$ cat config.mk
export PLATFORM = asap7
export DESIGN_NAME = seq_sub_16
export DESIGN_NICKNAME = d
export VERILOG_FILES = /design/src/rtl/seq_sub_16.sv
export SDC_FILE = /design/constraint.sdc
export NUM_CORES = 1
export LEC_CHECK = 0
export BUFFER_PORTS_ARGS = -buffer_cell BUFx4_ASAP7_75t_R
export CORE_ASPECT_RATIO = 1.5
export CORE_MARGIN = 1
export CORE_UTILIZATION = 51
export CORNER = BC
export DETAILED_ROUTE_END_ITERATION = 8
export GPL_ROUTABILITY_DRIVEN = 1
export GPL_TIMING_DRIVEN = 0
export PLACE_DENSITY = 0.86
export SYNTH_ARGS = -nofsm -noshare
export SYNTH_HDL_FRONTEND = slang
export SYNTH_SLANG_ARGS = --single-unit
$ cat constraint.sdc
# times in ps, capacitances in fF
create_clock -name clk -period 270 [get_ports clk]
set_input_delay 40.5 -clock clk [delete_from_list [all_inputs] [get_ports clk]]
set_output_delay 40.5 -clock clk [all_outputs]
set_load 5 [all_outputs]
$ cat src/rtl/seq_sub_16.sv
// Slice-serial subtractor: DIFF = A - B - Bin, one SLICE per clock, LSB first.
// Start/busy/done handshake; results hold until the next accepted start.
module seq_sub_16 #(
  parameter int WIDTH = 16,
  parameter int SLICE = 4
) (
  input  logic             clk,
  input  logic             rst_n,
  input  logic             start,
  input  logic [WIDTH-1:0] A,
  input  logic [WIDTH-1:0] B,
  input  logic             Bin,
  output logic             busy,
  output logic             done,
  output logic [WIDTH-1:0] DIFF,
  output logic             Bout,
  output logic             V
);

  localparam int NSL = WIDTH / SLICE;
  localparam int CW  = (NSL > 1) ? $clog2(NSL) : 1;

  typedef enum logic [1:0] {
    IDLE,
    RUN,
    DONE
  } state_t;

  state_t           state_q, state_n;
  logic [CW-1:0]    cnt_q, cnt_n;
  logic             carry_q, carry_n;
  logic [WIDTH-1:0] a_q, a_n;
  logic [WIDTH-1:0] b_q, b_n;
  logic [WIDTH-1:0] diff_q, diff_n;
  logic             bout_q, bout_n;
  logic             v_q, v_n;

  logic [SLICE-1:0] a_sl;
  logic [SLICE-1:0] b_sl;
  logic [SLICE:0]   sum;
  logic             last;

  // Subtraction as A + ~B with the borrow folded into the carry chain
  assign a_sl = a_q[cnt_q*SLICE +: SLICE];
  assign b_sl = b_q[cnt_q*SLICE +: SLICE];
  assign sum  = {1'b0, a_sl} + {1'b0, ~b_sl}
              + {{SLICE{1'b0}}, carry_q};
  assign last = (cnt_q == CW'(NSL - 1));

  always_ff @(posedge clk or negedge rst_n) begin
    if (!rst_n) begin
      state_q <= IDLE;
      cnt_q   <= '0;
      carry_q <= 1'b0;
      a_q     <= '0;
      b_q     <= '0;
      diff_q  <= '0;
      bout_q  <= 1'b0;
      v_q     <= 1'b0;
    end else begin
      state_q <= state_n;
      cnt_q   <= cnt_n;
      carry_q <= carry_n;
      a_q     <= a_n;
      b_q     <= b_n;
      diff_q  <= diff_n;
      bout_q  <= bout_n;
      v_q     <= v_n;
    end
  end

  always_comb begin
    state_n = state_q;
    cnt_n   = cnt_q;
    carry_n = carry_q;
    a_n     = a_q;
    b_n     = b_q;
    diff_n  = diff_q;
    bout_n  = bout_q;
    v_n     = v_q;
    unique case (state_q)
      IDLE: begin
        if (start) begin
          a_n     = A;
          b_n     = B;
          carry_n = ~Bin;
          cnt_n   = '0;
          state_n = RUN;
        end
      end
      RUN: begin
        diff_n[cnt_q*SLICE +: SLICE] = sum[SLICE-1:0];
        carry_n = sum[SLICE];
        cnt_n   = cnt_q + CW'(1);
        if (last) begin
          bout_n  = ~sum[SLICE];
          v_n     = (a_q[WIDTH-1] != b_q[WIDTH-1])
                 && (diff_n[WIDTH-1] != a_q[WIDTH-1]);
          state_n = DONE;
        end
      end
      DONE: state_n = IDLE;
      default: state_n = IDLE;
    endcase
  end

  assign busy = (state_q != IDLE);
  assign done = (state_q == DONE);
  assign DIFF = diff_q;
  assign Bout = bout_q;
  assign V    = v_q;

endmodule

Word level (Yosys, flattened, before mapping)
Index checks and enable logic that the tools add are counted. Widths: inputs -> output; s select.

Add/sub/neg operators: 4. Eq/ne operators: 7. Shifts and indexed selects: 4. Mux-type cells: 8. Bitwise gates (word level): 3. Reductions and logical operators: 8.

Operators by type and width (count): $neg 4->34 (1); $shift 4x34->16 const A (1); $shiftx 4x34->16 (1); $shiftx 16x5->4 (2); $bwmux 16 (1); $pmux 2 s2 (2); $reduce_and 2->1 (4); $mux 2 (3); $add 4x4->5 (1); $add 5x1->5 (1); $eq 2x2->1 const B (2); $ne 2x2->1 const B (2); $not 4->4 (1); $reduce_bool 2->1 (2); $add 2x1->2 const B (1); $eq 2x1->1 const B (1); $logic_not 2->1 (1); $ne 1x1->1 (2); $not 1->1 (2); $pmux 1 s2 (1); $logic_and 1x1->1 (1); $mux 1 (1).

Bits in registers: 55. Word-level logic and storage cells: 42.

Logic depth before layout (Yosys ltp)
Gate-level depths: netlist of the first run.

Word-level depth: 8. Mapped depth: 12.

Least setup slack after synthesis of the first run
OpenSTA, ideal clock, no wires.

Kind: register -> register. Start point: register cnt_q[0]. End point: register diff_q[1], in the netlist DIFF[1]. Setup time: 14.8 ps. Arrival: 293.0 ps. Required time: 255.2 ps. Setup slack: -37.7 ps. Cell stages (with the launch flop): 11. Period minus slack after synthesis: 307.7 ps. Cell sequence: DFFASRHQNx1 -> BUFx3 -> BUFx2 -> AND2x2 -> AO21x1 -> OR2x2 -> OA21x2 -> FAx1 -> FAx1 -> AND4x1 -> AO21x1.

Longest elaborated chain between the ends: 6.

RTL lines: from (decl) (line 30) `logic [CW-1:0] cnt_q, cnt_n;`; from (signal assigned) (line 62) `cnt_q <= cnt_n;`; $shiftx 16x5->4 (line 45) `assign b_sl = b_q[cnt_q*SLICE +: SLICE];`; $not 4->4 (line 46) `assign sum = {1'b0, a_sl} + {1'b0, ~b_sl}`; $add 4x4->5 (line 46); $add 5x1->5 (line 47) `+ {{SLICE{1'b0}}, carry_q};`; $shiftx 4x34->16 (line 92) `diff_n[cnt_q*SLICE +: SLICE] = sum[SLICE-1:0];`; $bwmux 16 (*) (line 92); to (signal assigned) (line 66) `diff_q <= diff_n;`; to (decl) (line 34) `logic [WIDTH-1:0] diff_q, diff_n;`.

Every way passes the cells marked *; elsewhere a longest branch is shown, timed or not. A chain may end at the register's enable or synchronous reset.

Worst setup path after layout of the first run
Same ends and word-level chain as after synthesis.

==> impl_metrics.csv, run 1 <==
group,metric,value,unit
logic_synthesis,yosys_warnings,1,
clock_network,cts.root.buffer_cell,"BUFx4",
clock_network,clock-sinks,55,
sta,fin_crit_sh,98.7,%
global_routing,grtUsagem4,2.99,%
routing,routed_wl,782,um
final_layout,layout_commonest_cell,"BUFx4",
placement,gp_congestion,0.505,
global_routing,grt_pass1_wl,1300,um
logic_synthesis,synth_xor_area_share,0.375,%
logic_synthesis,ys_ff_latch,55,
power,ir_drop,0.0104,V
logic_synthesis,synthCells,287,
sta,finalSetupTns,0,ps
status,status,"complete, no violations",
critical_path,cp_slowest_cell,"DFFASRHQNx1",
logic_synthesis,synth-compound-area-share,24.4,%
global_routing,grt_max_degree,56,
sta,period_needed,266,ps
sta,clock_skew,3.38,ps
logic_synthesis,synth_comb_area_leader,"compound AO/OA/AOI/OAI gates",
final_layout,layoutNonFillerInstCount,497,
floorplan,rows,41,
final_layout,postLayoutCellArea,55.3,um^2
routing,first_iter_violations,35,
logic_synthesis,synth-seq-area-share,48.8,%
final_layout,drive_gt1_share,37.1,%
placement,port_buffers,55,
logic_synthesis,synth_area,42.7,um^2
final_layout,antenna-diode-count,0,
routing,wl_per_cell,1.57,um
global_routing,m3_usage,18.1,%
logic_synthesis,synth.avg_cell_area,0.149,um^2
global_routing,grt.busiest_layer,"M3",
clock_network,clk_latency,45,ps
clock_network,cts_tree,"done",
placement,pre_cts_ws,-64.1,ps
clock_network,clkTransAtPathRegs,20,ps
sta,setup_violations,0,
floorplan,start_util,52.2,%
routing,final_antenna_net_count,0,
floorplan,die_w,9.47,um
flow_run,cap_violations,0,
placement,dp.cells,478,
final_layout,nets,453,
routing,route.detailed.drc,0,
critical_path,cp_slowest_stage_delay,49,ps
placement,hpwl,592,um
floorplan,die_y,13.2,um
sta,fin_ws,3.59,ps
critical_path,worstPathArrival,298,ps
logic_synthesis,synth_flop_cell,"DFFASRHQNx1",
sta,rsz0062_at_grt,"true",
global_routing,grt_overflow,0,
clock_network,ctsLongestPathBuffers,2,
clock_network,hold_buffers,0,
floorplan,die_area,125,um^2
sta,clock.fmax,3750,MHz
clock_network,cts_inserted_buffers,5,
sta,whs,8.62,ps
critical_path,cp-start-kind,"register",
critical_path,criticalPathCategory,"reg2reg",
sta,slew_headroom,62.9,%
min_path,hp-class,"in2async",
clock_network,htree_levels,2,
critical_path,critical_path.endpoint_type,"register",
logic_synthesis,ys_types,31,
power,power_density,42800,nW/um^2
routing,first_pass_iters,3,
floorplan,ios,56,
placement,postPlaceCellArea,53.4,um^2
final_layout,area_growth,29.5,%
global_routing,grt_pass1_vias,2841,
critical_path,required,302,ps
routing,routed_via_density,5.84,
logic_synthesis,synth-simple-area-share,18.1,%
logic_synthesis,synthAdderAreaFrac,0.956,%
final_layout,final_cell_mix,"60 x BUFx4, 55 x DFFASRHQNx1, 55 x TIEHIx1, 39 x AO21x1, 33 x INVx1",
global_routing,grtUsagem2,15.5,%
logic_synthesis,synth-async-reset-ratio,100,%
sta,finalHoldViolations,0,
sta,maxSlewViolCount,0,
critical_path,crit_chain,"BUFx6f, AND2x4, AO21x1, OR2x2, OA21x2, FAx1, BUFx6f, FAx1, BUFx3, AND4x1, AO21x1",
power,leakagePower,26.7,nW
routing,vias,2903,
floorplan,coreArea,81.9,um^2
sta,worstMarginPinSlew,119,ps
critical_path,crit_fanout,6,
global_routing,track_usage,8.19,%
-- report_power, final --
| group | leakage, nW | switching, mW | total [mW] | internal [mW] |
|---|---|---|---|---|
| clock network | 0.761 | 0.0923 | 0.179 | 0.0863 |
| registers | 6.44 | 0.125 | 0.664 | 0.539 |
| logic | 19.5 | 0.724 | 1.52 | 0.799 |
-- synth_stat cells (3+ instances only) --
cell          n  share of area [%]
BUFx3         3               0.61
NAND2x1      23                4.7
BUFx2        13                2.2
AOI211x1      4                1.6
OA211x2      10                2.7
OR4x1         3               0.72
DFFASRHQNx1  55                 49
AO211x2       9                4.9
INVx1        34                3.5
NOR2x1       32                6.6
AO21x1       39                8.0
OA21x2       19                4.5
OR2x2         6                1.2
AND2x2       12                2.5
-- repair_timing --
action	CTS	global route
endpoints found under the setup margin	15	7
setup buffers	8	7
gates resized for setup	1	2
pin swaps	3	2
-- sequential cells by signal, summed over array words and instances (netlist names) --
signal	flops
cnt_q	2
b_q	16
state_q	2
Bout	1
DIFF	16
carry_q	1
a_q	16
V	1
-- cell families after synthesis --
logic type	count (synthesis)
buf+inv	54
fa+ha+maj	2
flops	55
simple gates	85
compound gates	89
xor+xnor	1
other cells	1
-- worst max-delay path, delay by kind of cell, from the launching register on --
kind	cells	cell delay, ps
DFF	1	49
and+or+nand+nor	3	51
adders and majority gates	2	53
buffers and inverters	3	57
AOI/OAI and AO/OA	3	42
-- metrics by stage --
step	utilization [%]	total power, mW
floorplan	-	1.82
global placement	65.2	2.04
detailed placement	65.2	2.06
CTS	66.9	2.33
global route	67.6	2.45
finish	67.6	2.37
-- routing by layer --
metal  up-vias  part of all wire, %  wire [um]
M1        1135                    -          -
M2        1576                   30        235
M3         154                   56        438
M4          38                  9.3         73
M5           0                  4.3         34
M6           0                    0          0
M7           -                    0          0
-- layout make-up --
class,instances,area [um^2]
Buffer,16,1.34
Clock buffer,7,0.919
Fill cell,438,26.6
Inverter,35,1.57
Multi-Input combinational cell,177,18.7
Sequential cell,55,20.8
Tap cell,82,2.39
Tie cell,55,2.41
Timing Repair Buffer,70,7.10
-- final timing paths --
kind | from | endpoint | slack, ps | depth (start not counted)
max in group asynchronous | rst_n | DIFF[6]$_DFFE_PN0P_ | 229 | 1
worst max-delay path | cnt_q[0]$_DFFE_PN0P_ | DIFF[1]$_DFFE_PN0P_ | 4 | 11
worst min register to register | V$_DFFE_PN0P_ | V$_DFFE_PN0P_ | 47 | 1
worst min-delay path | rst_n | DIFF[15]$_DFFE_PN0P_ | 9 | 1
min in group clk | B[3] | b_q[3]$_DFFE_PN0P_ | 11 | 2
worst max register to register | cnt_q[0]$_DFFE_PN0P_ | DIFF[1]$_DFFE_PN0P_ | 4 | 11
No activity file was read; power rests on OpenSTA's default activity.
==> inputs of run 2 (changes only) <==
PLACE_DENSITY = 0.85   (was 0.86)
==> run 2 against run 1 <==
Compared with the run above:
- global-route usage is 0.14 points lower
- hold slack better by 2.6 ps
- count of clock-buffer cells in the layout stayed put
- wire length is 0.90% lower
- largest power group unchanged
- highest routed layer unchanged
==> impl_metrics.csv, run 2 (synthesized netlist as in run 1, its figures left out) <==
group,metric,value,unit
critical_path,path_buf_inv,3,
placement,postPlaceCellArea,53.4,um^2
critical_path,criticalPathCategory,"reg2reg",
sta,rsz0062_at_grt,"true",
routing,routed_via_density,5.84,
floorplan,ios,56,
critical_path,path_delay_family,"buffers and inverters",
floorplan,rows,41,
floorplan,start_util,52.2,%
global_routing,grt.busiest_layer,"M3",
power,ir_drop,0.00983,V
final_layout,fillCellCount,424,
routing,first_pass_iters,2,
floorplan,coreArea,81.9,um^2
final_layout,final_cell_mix,"60 x BUFx4, 55 x DFFASRHQNx1, 55 x TIEHIx1, 39 x AO21x1, 33 x INVx1",
sta,worstMarginPinSlew,103,ps
final_layout,nets,455,
routing,wl_per_cell,1.55,um
placement,gp_congestion,0.510,
routing,first_iter_violations,59,
global_routing,track_usage,8.05,%
sta,period_needed,265,ps
routing,final_antenna_net_count,0,
clock_network,hold_buffers,0,
floorplan,die_area,125,um^2
global_routing,m3_usage,17.7,%
min_path,hp-class,"in2reg",
routing,route.m4.wl,77,um
clock_network,cts_inserted_buffers,5,
critical_path,required,304,ps
placement,port_buffers,55,
routing,route.detailed.drc,0,
clock_network,ctsLongestPathBuffers,2,
routing,vias,2915,
final_layout,drive_gt1_share,37.4,%
min_path,hold_depth,2,
clock_network,cts.root.buffer_cell,"BUFx4",
critical_path,cp_slowest_cell,"DFFASRHQNx1",
placement,pre_cts_ws,-64.2,ps
sta,setup_violations,0,
critical_path,r2r_cells,11,
critical_path,critical_path.endpoint_type,"register",
critical_path,r2r_slack,5,ps
clock_network,clock-sinks,55,
global_routing,grt_pass1_vias,2802,
clock_network,clk_latency,45,ps
critical_path,cp.depth,11,
sta,maxSlewViolCount,0,
sta,slew_headroom,67.7,%
critical_path,endpoint,"DIFF[1]$_DFFE_PN0P_",
critical_path,crit_chain,"BUFx6f, AND2x4, AO21x1, OR2x2, OA21x2, FAx1, BUFx6f, FAx1, BUFx3, AND4x1, AO21x1",
sta,clock_skew,3.18,ps
sta,clock.fmax,3780,MHz
sta,fin_ws,5.21,ps
global_routing,grt_pass1_wl,1280,um
floorplan,die_w,9.47,um
power,leakagePower,26.8,nW
sta,whs,11.2,ps
critical_path,cp-start-kind,"register",
final_layout,area_growth,29.9,%
power,power_density,43100,nW/um^2
critical_path,cp_slowest_stage_delay,48,ps
global_routing,grt_max_degree,56,
critical_path,crit_fanout,11,
floorplan,die_y,13.2,um
min_path,hp-start,"B[6]",
final_layout,antenna-diode-count,0,
clock_network,htree_levels,2,
flow_run,cap_violations,0,
global_routing,grtUsagem4,3.16,%
routing,routed_wl,775,um
sta,fin_crit_sh,98.1,%
placement,hpwl,597,um
critical_path,r2r-end,"DIFF[1]$_DFFE_PN0P_",
global_routing,grtUsagem2,15.3,%
clock_network,clkTransAtPathRegs,22,ps
critical_path,worstPathArrival,299,ps
final_layout,layout_commonest_cell,"BUFx4",
global_routing,grt_overflow,0,
status,status,"complete, no violations",
final_layout,postLayoutCellArea,55.5,um^2
clock_network,cts_tree,"done",
routing,wirelength_m2,238,um
sta,finalHoldViolations,0,
routing,m3WireLength,426,um
critical_path,r2r-start,"cnt_q[0]$_DFFE_PN0P_",
critical_path,startpoint,"cnt_q[0]$_DFFE_PN0P_",
run 2: how the worst min path moves through the flow:
stage | end | slack [ps]
4_1_cts | b_q[6]$_DFFE_PN0P_ | 11
5_1_grt | b_q[9]$_DFFE_PN0P_ | 9
3_3_place_gp | V$_DFFE_PN0P_ | 46
2_1_floorplan | Bout$_DFFE_PN0P_ | 24
6_report | b_q[6]$_DFFE_PN0P_ | 11
3_5_place_dp | V$_DFFE_PN0P_ | 46
run 2: layer usage:
metal / vias to the layer above / share of wire [%]
M1: 1139 / -
M2: 1573 / 31
M3: 175 / 55
M4: 28 / 9.9
M5: 0 / 4.1
M6: 0 / 0
M7: - / 0
run 2: report_power, final:
part | total [mW] | internal [mW] | switching [mW]
clock network | 0.177 | 0.0863 | 0.0904
registers | 0.661 | 0.539 | 0.121
logic | 1.56 | 0.827 | 0.728
run 2: cell type report:
cell class / instances / area (um^2) / share of cell area, %
flip-flops and latches: 55 / 20.8 / 37.6
multi-input cells: 177 / 18.7 / 33.8
repair buffers: 71 / 7.13 / 12.8
tie cells: 55 / 2.41 / 4.33
well taps: 82 / 2.39 / 4.31
inverters: 35 / 1.56 / 2.81
plain buffers: 17 / 1.50 / 2.71
clock buffers: 7 / 0.919 / 1.65
run 2: what timing repair did:
action	4_1_cts	5_1_grt
pin swaps	6	5
gates resized for setup	1	3
endpoints found under the hold margin	0	0
setup endpoints to repair	16	3
setup buffers	9	7
run 2: per-stage QoR:
step	cells	utilization [%]	total power, mW	setup TNS [ps]
detailed placement	478	65.2	2.07	-488
global placement	478	65.2	2.05	-449
CTS	493	67.1	2.32	0
global route	499	67.8	2.48	-0.327
floorplan	341	-	1.82	-165
finish	499	67.8	2.39	0
